===== config.mk =====
export PLATFORM = ihp-sg13g2
export DESIGN_NAME = mul_pipe_unit_flat
export DESIGN_NICKNAME = d
export VERILOG_FILES = /design/src/rtl/mul_pipe_unit_pkg.sv /design/src/rtl/mul_pipe_unit_if.sv /design/src/rtl/mul_pipe_unit_stage.sv /design/src/rtl/mul_pipe_unit.sv /design/src/flat_wrapper.sv
export SDC_FILE = /design/constraint.sdc
export NUM_CORES = 2
export LEC_CHECK = 0
export BUFFER_PORTS_ARGS = -buffer_cell sg13g2_buf_2
export CORE_MARGIN = 35
export CORE_UTILIZATION = 50
export DETAILED_ROUTE_END_ITERATION = 8
export MAX_ROUTING_LAYER = Metal4
export PLACE_DENSITY = 0.67
export SKIP_LAST_GASP = 1
export SLEW_MARGIN = 40
export SYNTH_ARGS = -nofsm -noshare
export SYNTH_HDL_FRONTEND = slang
export SYNTH_SLANG_ARGS = --single-unit
export TNS_END_PERCENT = 5

===== constraint.sdc =====
create_clock -name clock -period 5.13 [get_ports clock]
set_input_delay 0.513 -clock clock [delete_from_list [all_inputs] [get_ports clock]]
set_output_delay 0.513 -clock clock [all_outputs]
set_load 0.005 [all_outputs]

===== src/rtl/mul_pipe_unit_pkg.sv =====
// Shared definitions for the multi-cycle multiply unit: op encodings,
// pipeline depth bounds and the hard-wired zero register.
package mul_pipe_unit_pkg;

   typedef enum logic [1:0] {
      OP_MUL    = 2'd0,
      OP_MULH   = 2'd1,
      OP_MULHSU = 2'd2,
      OP_MULHU  = 2'd3
   } mul_op_e;

   localparam int LATENCY_MIN = 1;
   localparam int LATENCY_MAX = 8;
   localparam int ZERO_REG    = 0;

   // Operand A is signed for MULH and MULHSU; operand B only for MULH.
   function automatic logic op_a_signed(input logic [1:0] op);
      return (op == OP_MULH) || (op == OP_MULHSU);
   endfunction

   function automatic logic op_b_signed(input logic [1:0] op);
      return (op == OP_MULH);
   endfunction

endpackage


===== src/rtl/mul_pipe_unit_if.sv =====
// Issue/result bus of the multiply unit: the execute stage is the master,
// the unit is the slave.
interface mul_pipe_unit_if #(
   parameter int DATA_W = 32,
   parameter int REG_W  = 5
);

   logic              in_valid;
   logic [1:0]        in_op;
   logic [DATA_W-1:0] in_a;
   logic [DATA_W-1:0] in_b;
   logic [REG_W-1:0]  in_dst_reg;
   logic              in_ready;
   logic              out_valid;
   logic [DATA_W-1:0] out_result;
   logic [REG_W-1:0]  out_dst_reg;

   modport master (
      output in_valid, in_op, in_a, in_b, in_dst_reg,
      input  in_ready, out_valid, out_result, out_dst_reg
   );

   modport slave (
      input  in_valid, in_op, in_a, in_b, in_dst_reg,
      output in_ready, out_valid, out_result, out_dst_reg
   );

endinterface


===== src/rtl/mul_pipe_unit_stage.sv =====
// One register slice of the multiply pipe: valid bit, destination register
// and payload, with hold on stall and valid clear on flush.
module mul_pipe_stage #(
   parameter int REG_W  = 5,
   parameter int DATA_W = 66
) (
   input  logic              clock,
   input  logic              reset,
   input  logic              stall,
   input  logic              flush,
   input  logic              in_valid,
   input  logic [REG_W-1:0]  in_dst,
   input  logic [DATA_W-1:0] in_data,
   output logic              out_valid,
   output logic [REG_W-1:0]  out_dst,
   output logic [DATA_W-1:0] out_data
);

   // Flush only kills the valid bit; stale payload is harmless once invalid.
   always_ff @(posedge clock or negedge reset) begin
      if (!reset) begin
         out_valid <= 1'b0;
         out_dst   <= '0;
         out_data  <= '0;
      end else if (flush) begin
         out_valid <= 1'b0;
      end else if (!stall) begin
         out_valid <= in_valid;
         out_dst   <= in_dst;
         out_data  <= in_data;
      end
   end

endmodule


===== src/rtl/mul_pipe_unit.sv =====
// Pipelined multiply unit for the execute stage, with in-flight register
// lookups so hazard detection can stall or bypass against pending results.
module mul_pipe_unit
   import mul_pipe_unit_pkg::*;
#(
   parameter int DATA_W  = 32,
   parameter int LATENCY = 3,
   parameter int REG_W   = 5
) (
   input  logic             clock,
   input  logic             reset,
   input  logic             stall,
   input  logic             flush,
   mul_pipe_unit_if.slave   bus,
   output logic             busy,
   input  logic [REG_W-1:0] q_reg_1,
   input  logic [REG_W-1:0] q_reg_2,
   output logic             q_pending_1,
   output logic             q_pending_2,
   output logic             q_fwd_1,
   output logic             q_fwd_2
);

   localparam int PROD_W  = 2 * DATA_W;
   localparam int STAGE_W = PROD_W + 2;
   localparam int LAST    = LATENCY - 1;

   logic              a_sign;
   logic              b_sign;
   logic [PROD_W-1:0] a_wide;
   logic [PROD_W-1:0] b_wide;
   logic [PROD_W-1:0] product;

   logic [LATENCY-1:0] stage_valid;
   logic [REG_W-1:0]   stage_dst  [LATENCY];
   logic [STAGE_W-1:0] stage_data [LATENCY];

   logic [1:0]        final_op;
   logic [PROD_W-1:0] final_prod;

   // Extending straight to 2*DATA_W gives the same low 2*DATA_W product bits
   // as a DATA_W+1 signed multiply, which is all either half-select needs.
   always_comb begin
      a_sign  = op_a_signed(bus.in_op) & bus.in_a[DATA_W-1];
      b_sign  = op_b_signed(bus.in_op) & bus.in_b[DATA_W-1];
      a_wide  = {{DATA_W{a_sign}}, bus.in_a};
      b_wide  = {{DATA_W{b_sign}}, bus.in_b};
      product = a_wide * b_wide;
   end

   generate
      for (genvar k = 0; k < LATENCY; k++) begin : g_stage
         if (k == 0) begin : g_head
            mul_pipe_stage #(
               .REG_W  (REG_W),
               .DATA_W (STAGE_W)
            ) u_stage (
               .clock     (clock),
               .reset     (reset),
               .stall     (stall),
               .flush     (flush),
               .in_valid  (bus.in_valid),
               .in_dst    (bus.in_dst_reg),
               .in_data   ({bus.in_op, product}),
               .out_valid (stage_valid[k]),
               .out_dst   (stage_dst[k]),
               .out_data  (stage_data[k])
            );
         end else begin : g_body
            mul_pipe_stage #(
               .REG_W  (REG_W),
               .DATA_W (STAGE_W)
            ) u_stage (
               .clock     (clock),
               .reset     (reset),
               .stall     (stall),
               .flush     (flush),
               .in_valid  (stage_valid[k-1]),
               .in_dst    (stage_dst[k-1]),
               .in_data   (stage_data[k-1]),
               .out_valid (stage_valid[k]),
               .out_dst   (stage_dst[k]),
               .out_data  (stage_data[k])
            );
         end
      end
   endgenerate

   always_comb begin
      final_op   = stage_data[LAST][STAGE_W-1 -: 2];
      final_prod = stage_data[LAST][PROD_W-1:0];
   end

   assign bus.in_ready    = ~stall & ~flush;
   assign bus.out_valid   = stage_valid[LAST];
   assign bus.out_dst_reg = stage_dst[LAST];
   assign bus.out_result  = (final_op == OP_MUL) ? final_prod[DATA_W-1:0]
                                                 : final_prod[PROD_W-1:DATA_W];
   assign busy            = |stage_valid;

   // Any younger writer still in flight shadows the final stage, so the
   // bypass is only offered when nothing newer is pending.
   always_comb begin
      q_pending_1 = 1'b0;
      q_pending_2 = 1'b0;
      for (int k = 0; k < LAST; k++) begin
         if (stage_valid[k] && stage_dst[k] != REG_W'(ZERO_REG)) begin
            if (stage_dst[k] == q_reg_1) q_pending_1 = 1'b1;
            if (stage_dst[k] == q_reg_2) q_pending_2 = 1'b1;
         end
      end
      q_fwd_1 = stage_valid[LAST] && stage_dst[LAST] != REG_W'(ZERO_REG)
                && stage_dst[LAST] == q_reg_1 && !q_pending_1;
      q_fwd_2 = stage_valid[LAST] && stage_dst[LAST] != REG_W'(ZERO_REG)
                && stage_dst[LAST] == q_reg_2 && !q_pending_2;
   end

endmodule

===== src/flat_wrapper.sv =====
// flat-port wrapper written by rule: the top's interface ports become plain ports
module mul_pipe_unit_flat import mul_pipe_unit_pkg::*;
#(
   parameter int DATA_W  = 32,
   parameter int LATENCY = 3,
   parameter int REG_W   = 5
)
  (clock, reset, stall, flush, busy, q_reg_1, q_reg_2, q_pending_1, q_pending_2, q_fwd_1, q_fwd_2, bus_in_valid, bus_in_op, bus_in_a, bus_in_b, bus_in_dst_reg, bus_in_ready, bus_out_valid, bus_out_result, bus_out_dst_reg);
  mul_pipe_unit_if #(.DATA_W(DATA_W), .REG_W(REG_W)) bus_i ();
  input  logic clock;
  input  logic reset;
  input  logic stall;
  input  logic flush;
  output logic busy;
  input  logic [REG_W-1:0] q_reg_1;
  input  logic [REG_W-1:0] q_reg_2;
  output logic q_pending_1;
  output logic q_pending_2;
  output logic q_fwd_1;
  output logic q_fwd_2;
  input wire logic [$bits(bus_i.in_valid)-1:0] bus_in_valid;
  input wire logic [$bits(bus_i.in_op)-1:0] bus_in_op;
  input wire logic [$bits(bus_i.in_a)-1:0] bus_in_a;
  input wire logic [$bits(bus_i.in_b)-1:0] bus_in_b;
  input wire logic [$bits(bus_i.in_dst_reg)-1:0] bus_in_dst_reg;
  output wire logic [$bits(bus_i.in_ready)-1:0] bus_in_ready;
  output wire logic [$bits(bus_i.out_valid)-1:0] bus_out_valid;
  output wire logic [$bits(bus_i.out_result)-1:0] bus_out_result;
  output wire logic [$bits(bus_i.out_dst_reg)-1:0] bus_out_dst_reg;
  assign bus_i.in_valid = bus_in_valid;
  assign bus_i.in_op = bus_in_op;
  assign bus_i.in_a = bus_in_a;
  assign bus_i.in_b = bus_in_b;
  assign bus_i.in_dst_reg = bus_in_dst_reg;
  assign bus_in_ready = bus_i.in_ready;
  assign bus_out_valid = bus_i.out_valid;
  assign bus_out_result = bus_i.out_result;
  assign bus_out_dst_reg = bus_i.out_dst_reg;
  mul_pipe_unit #(.DATA_W(DATA_W), .LATENCY(LATENCY), .REG_W(REG_W)) u_core (.clock(clock), .reset(reset), .stall(stall), .flush(flush), .bus(bus_i), .busy(busy), .q_reg_1(q_reg_1), .q_reg_2(q_reg_2), .q_pending_1(q_pending_1), .q_pending_2(q_pending_2), .q_fwd_1(q_fwd_1), .q_fwd_2(q_fwd_2));
endmodule

======== After elaboration in Yosys (flattened, before gate mapping) ========
Index checks and enable logic that the tools add are counted.
operators by class
  multipliers ............................. 1
  bitwise operators ....................... 5
  reductions and logical operators ........ 16
  multiplexer cells ....................... 15
  equality and inequality tests ........... 9
operators by type and width
  cell                  number
  $mul A33 B33 Y64      1
  $mux W32              1
  $eq A5 B5 Y1          6
  $reduce_bool A5 Y1    3
  $mux W1               14
  $logic_and A1 B1 Y1   7
  $and A1 B1 Y1         3
  $reduce_or A3 Y1      1
  $eq A2 B1 Y1 const B  1
  $eq A2 B2 Y1 const B  1
  $logic_not A1 Y1      2
  $logic_not A2 Y1      1
  $ne A2 B1 Y1 const B  1
  $not A1 Y1            2
  $reduce_and A2 Y1     1
  $logic_or A1 B1 Y1    1
storage, ports and cells
  logic and storage cells ................. 55
  flip-flop bits (word level) ............. 216
  input bits .............................. 86
  output and inout bits ................... 44

======== Longest topological paths before layout ========
  word-level depth ........................ 7
  mapped depth ............................ 50
  gate-level depth less buffers ........... 35

======== By module ========
Synthesis repeated with hierarchy kept, for this count alone.
second synthesis, totals
  cell total of the unflattened synthesis .. 10065
  area, all modules ....................... 118920.2 um^2
modules (own cells, without submodules)
  module          seq. area each (um^2)  times used  area an instance (um^2)  cells each
  mul_pipe_unit   0.0                    1           103341.7                 9600
  mul_pipe_stage  3527.2                 3           5192.8                   155

======== Least setup slack after synthesis ========
No wires, ideal clock.
  path type ............................... in2reg
  from .................................... in bus_in_a[8]
  to ...................................... reg u_core.g_stage[0].g_head.u_stage.out_data[63]
  arrival ................................. 5437 ps
  required time ........................... 5004 ps
  library setup time ...................... 126 ps
  cell stages on the path ................. 46
  buffers on the path ..................... 11
  path slack .............................. -433 ps
  path through ............................ buf_8 buf_8 buf_4 nand4_1 o21ai_1 buf_1 xnor2_1 xnor2_1 xnor2_1 xnor2_1 xor2_1 mux2_1 buf_2 and4_1 buf_4 or3_1 a21o_1 a221oi_1 (+10 left out) buf_4 a221oi_1 buf_4 nor4_2 o21ai_1 a21oi_2 o21ai_1 a221oi_1 o21ai_1 a22oi_1 buf_4 o21ai_1 a221oi_1 o21ai_1 a21oi_2 o21ai_1 xnor2_1 o21ai_1
between the ends
  cells in the longest elaborated chain, start to end .. 1
RTL lines
  item                  RTL line                   source
  start, declared       flat_wrapper.sv:23         input wire logic [$bits(bus_i.in_a)-1:0] bus_in_a;
  $mul A33 B33 Y64      mul_pipe_unit.sv:48        product = a_wide * b_wide;
  end signal, assigned  mul_pipe_unit_stage.sv:30  out_data <= in_data;
  end, declared         mul_pipe_unit_stage.sv:16  output logic [DATA_W-1:0] out_data
Every way passes these cells.
A chain may end at the register's enable or synchronous reset.

======== Worst setup path in the final report ========
  from .................................... in bus_in_a[15]
  to ...................................... reg u_core.g_stage[0].g_head.u_stage.out_data[46]
The elaborated chain is that of the path after synthesis.

==> flow_summary.yaml <==
status:
  status: "finished with violations"
  failed_checks: "negative setup slack"
timing:
  max_freq_mhz: 164.9
  period_needed_ps: 6063
  drv_fanout: 0
  tns_ps: -10320
  setup_ws_ps: -932.5
  drv_slew: 0
  setup_viol_count_final: 20
  relSlewSlack_pct: 80.71
  worst_pin_slew_ps: 483.6
  fin_crit_sh_pct: 118.2
  rsz0062_at_grt: "true"
  fin_worst_skew_ps: 5.920
  finalHoldViolCount: 0
synth:
  syn_inst: 10540
  syn_nets: 10620
  synth_top_cell_area_share_pct: 20.76
  yosys-top-cells-area: "xnor2_1 (21%), nand2_1 (11%), dfrbpq_1 (8.8%)"
  avgSynthCellArea_um2: 11.37
  synth_seq_cells: 216
  synth_comb_area_leader: "simple AND/OR/NAND/NOR gates"
  synth_commonest_cells: "nand2_1 (1771), xnor2_1 (1713), o21ai_1 (1072)"
  synth_top_area_cell: "xnor2_1"
  seq_area_frac_synth_pct: 8.834
  synth.most_common_cell: "nand2_1"
  synth_mux_area_share_pct: 3.667
  ys_warn_count: 1
  netlist_area_um2: 119800
  synth_xor_area_share_pct: 27.05
  synth-compound-area-share_pct: 19.08
  synth-simple-area-share_pct: 27.72
  ys_types: 38
  synth_ff_type: "dfrbpq_1"
worst_hold_path:
  hold_path_class: "register to register"
  hold_start: "u_core.g_stage[0].g_head.u_stage.out_data[19]"
die:
  rows: 128
  io_pins: 130
  core_area_um2: 236700
  die_x_um: 559.5
  die_h_um: 559.5
  nWellTaps: 0
  die_area_um2: 313000
  start_util_pct: 50.62
grt:
  grt_pass1_vias: 74960
  grt_max_degree: 9
  grt-ovfl-total: 0
  grtUsageTotal_pct: 16.20
  grt_pass1_wl_um: 467900
  grt_antenna_before_repair: 2
critical_path:
  crit_arrival_ps: 6190
  worst_ep_required_time_ps: 5250
  slowest_stage: "or4_1"
  worstSetupStartpointType: "input port"
  crit_fanout: 8
  criticalPathCategory: "input port to register"
  crit_top_cell: "buf_1"
  timing.critical_path.from: "bus_in_a[15]"
  worstSetupEndpointType: "register"
  reg2reg_from: "u_core.g_stage[0].g_head.u_stage.out_data[51]"
  max_stage_delay_ps: 230
routing:
  metal4WireLength_um: 17020
  dr.pass1.iters: 6
  drc: 0
  ant_nets: 0
  wl_metal3_um: 134900
  drt_iter0_markers: 4765
  vias: 79470
  wl_metal2_um: 150300
  wl_um: 302300
  viasPerCell: 5.727
  wl_per_cell_um: 21.79
placed_design:
  portBuffers: 129
  dpl.cell_count: 13510
  dp_hpwl_um: 261500
  gp_congestion: 0.6399
cells_and_area:
  largest_reg_flops: 132
  nets: 13960
  stdcell_count: 13880
  drive_above_1_share_pct: 7.691
  syn_to_final_growth_pct: 22.55
clock_network:
  clock-sinks: 216
  cts_tree: "built"
  cts-root-buf: "buf_16"
  ctsHoldBuffers: 0
  cts_buffer_depth: 3
  cts.clk_slew.worst_paths_ps: 30
  cts_inserted_buffers: 32
  htree_levels: 2
  clkLatencyLatePin_ps: 250
flow_run:
  cap_violations: 0
repair_timing:
item / in CTS / in global routing
gates resized for setup: 176 / 160
pin swaps: 229 / 262
setup endpoints to repair: 21 / 30
setup buffers: 224 / 122
endpoints found under the hold margin: 0 / 0
area by class of cell:
type / instances / area [µm²]
Antenna cell: 2 / 10.89
Clock buffer: 33 / 1497
Fill cell: 13460 / 89860
Inverter: 230 / 1263
Multi-Input combinational cell: 8752 / 93500
Sequential cell: 216 / 10580
Timing Repair Buffer: 4642 / 39940
worst max-delay path, delay by kind of cell:
family / cells / cell delay [ps]
multiplexers: 2 / 300
AND/OR/NAND/NOR: 10 / 1290
XOR/XNOR: 5 / 690
buffers and inverters: 28 / 2260
AO/OA/AOI/OAI: 9 / 1150
through the flow:
stage | hold WS, ps | instance area [µm²] | utilization (%) | setup WS [ps]
finish | 282.6 | 146800 | 62.03 | -932.5
detailed placement | 276.3 | 140900 | 59.52 | -1386
global placement | 273.4 | 140900 | 59.52 | -1094
floorplan | 262.1 | 120200 | - | -312.8
CTS | 284.1 | 145000 | 61.26 | -687.7
global route | 298.6 | 146800 | 62.03 | -1342
final timing paths:
check / to / slack (ps) / cells past startpoint
max in group asynchronous: u_core.g_stage[1].g_body.u_stage.out_data[20] / 3190 / 7
max: u_core.g_stage[0].g_head.u_stage.out_data[46] / -930 / 54
min: u_core.g_stage[0].g_head.u_stage.out_data[19] / 280 / 2
max reg2reg: u_core.g_stage[0].g_head.u_stage.out_data[51] / 4620 / 2
min in group asynchronous: u_core.g_stage[2].g_body.u_stage.out_data[48] / 490 / 1
min reg2reg: u_core.g_stage[0].g_head.u_stage.out_data[19] / 280 / 2
per-layer routing:
metal | up-vias | GRT usage [%] | part of all wire [%]
Metal1 | 41420 | - | -
Metal2 | 35060 | 27.86 | 50
Metal3 | 2987 | 19.55 | 45
Metal4 | 0 | 0.4201 | 5.6
Metal5 | - | - | 0
cell families (layout without fill, tap and decap cells):
kind of cell           after synthesis  count (layout)
AND/OR/NAND/NOR                   3979            3979
AO/OA/AOI/OAI                     2300            2300
XOR/XNOR                          2232            2232
buffers and inverters             1568            4905
multiplexers                       241             241
flip-flops                         216             216
other                                0               2
cells in the final DEF (no fill, tap or decap), drive strengths merged, types with 230 or more instances in the layout:
cell type / netlist / layout
nand4: 248 / 248
nor2: 630 / 630
o21ai: 1072 / 1072
nand2: 1778 / 1778
mux2: 240 / 240
inv: 230 / 230
a21o: 246 / 246
xnor2: 1713 / 1713
buf: 1338 / 4675
a22oi: 266 / 266
a21oi: 609 / 609
and2: 246 / 246
xor2: 519 / 519
Power is not shown: default switching activity piles up to over one toggle a cycle in this logic, so the estimate is an artifact.
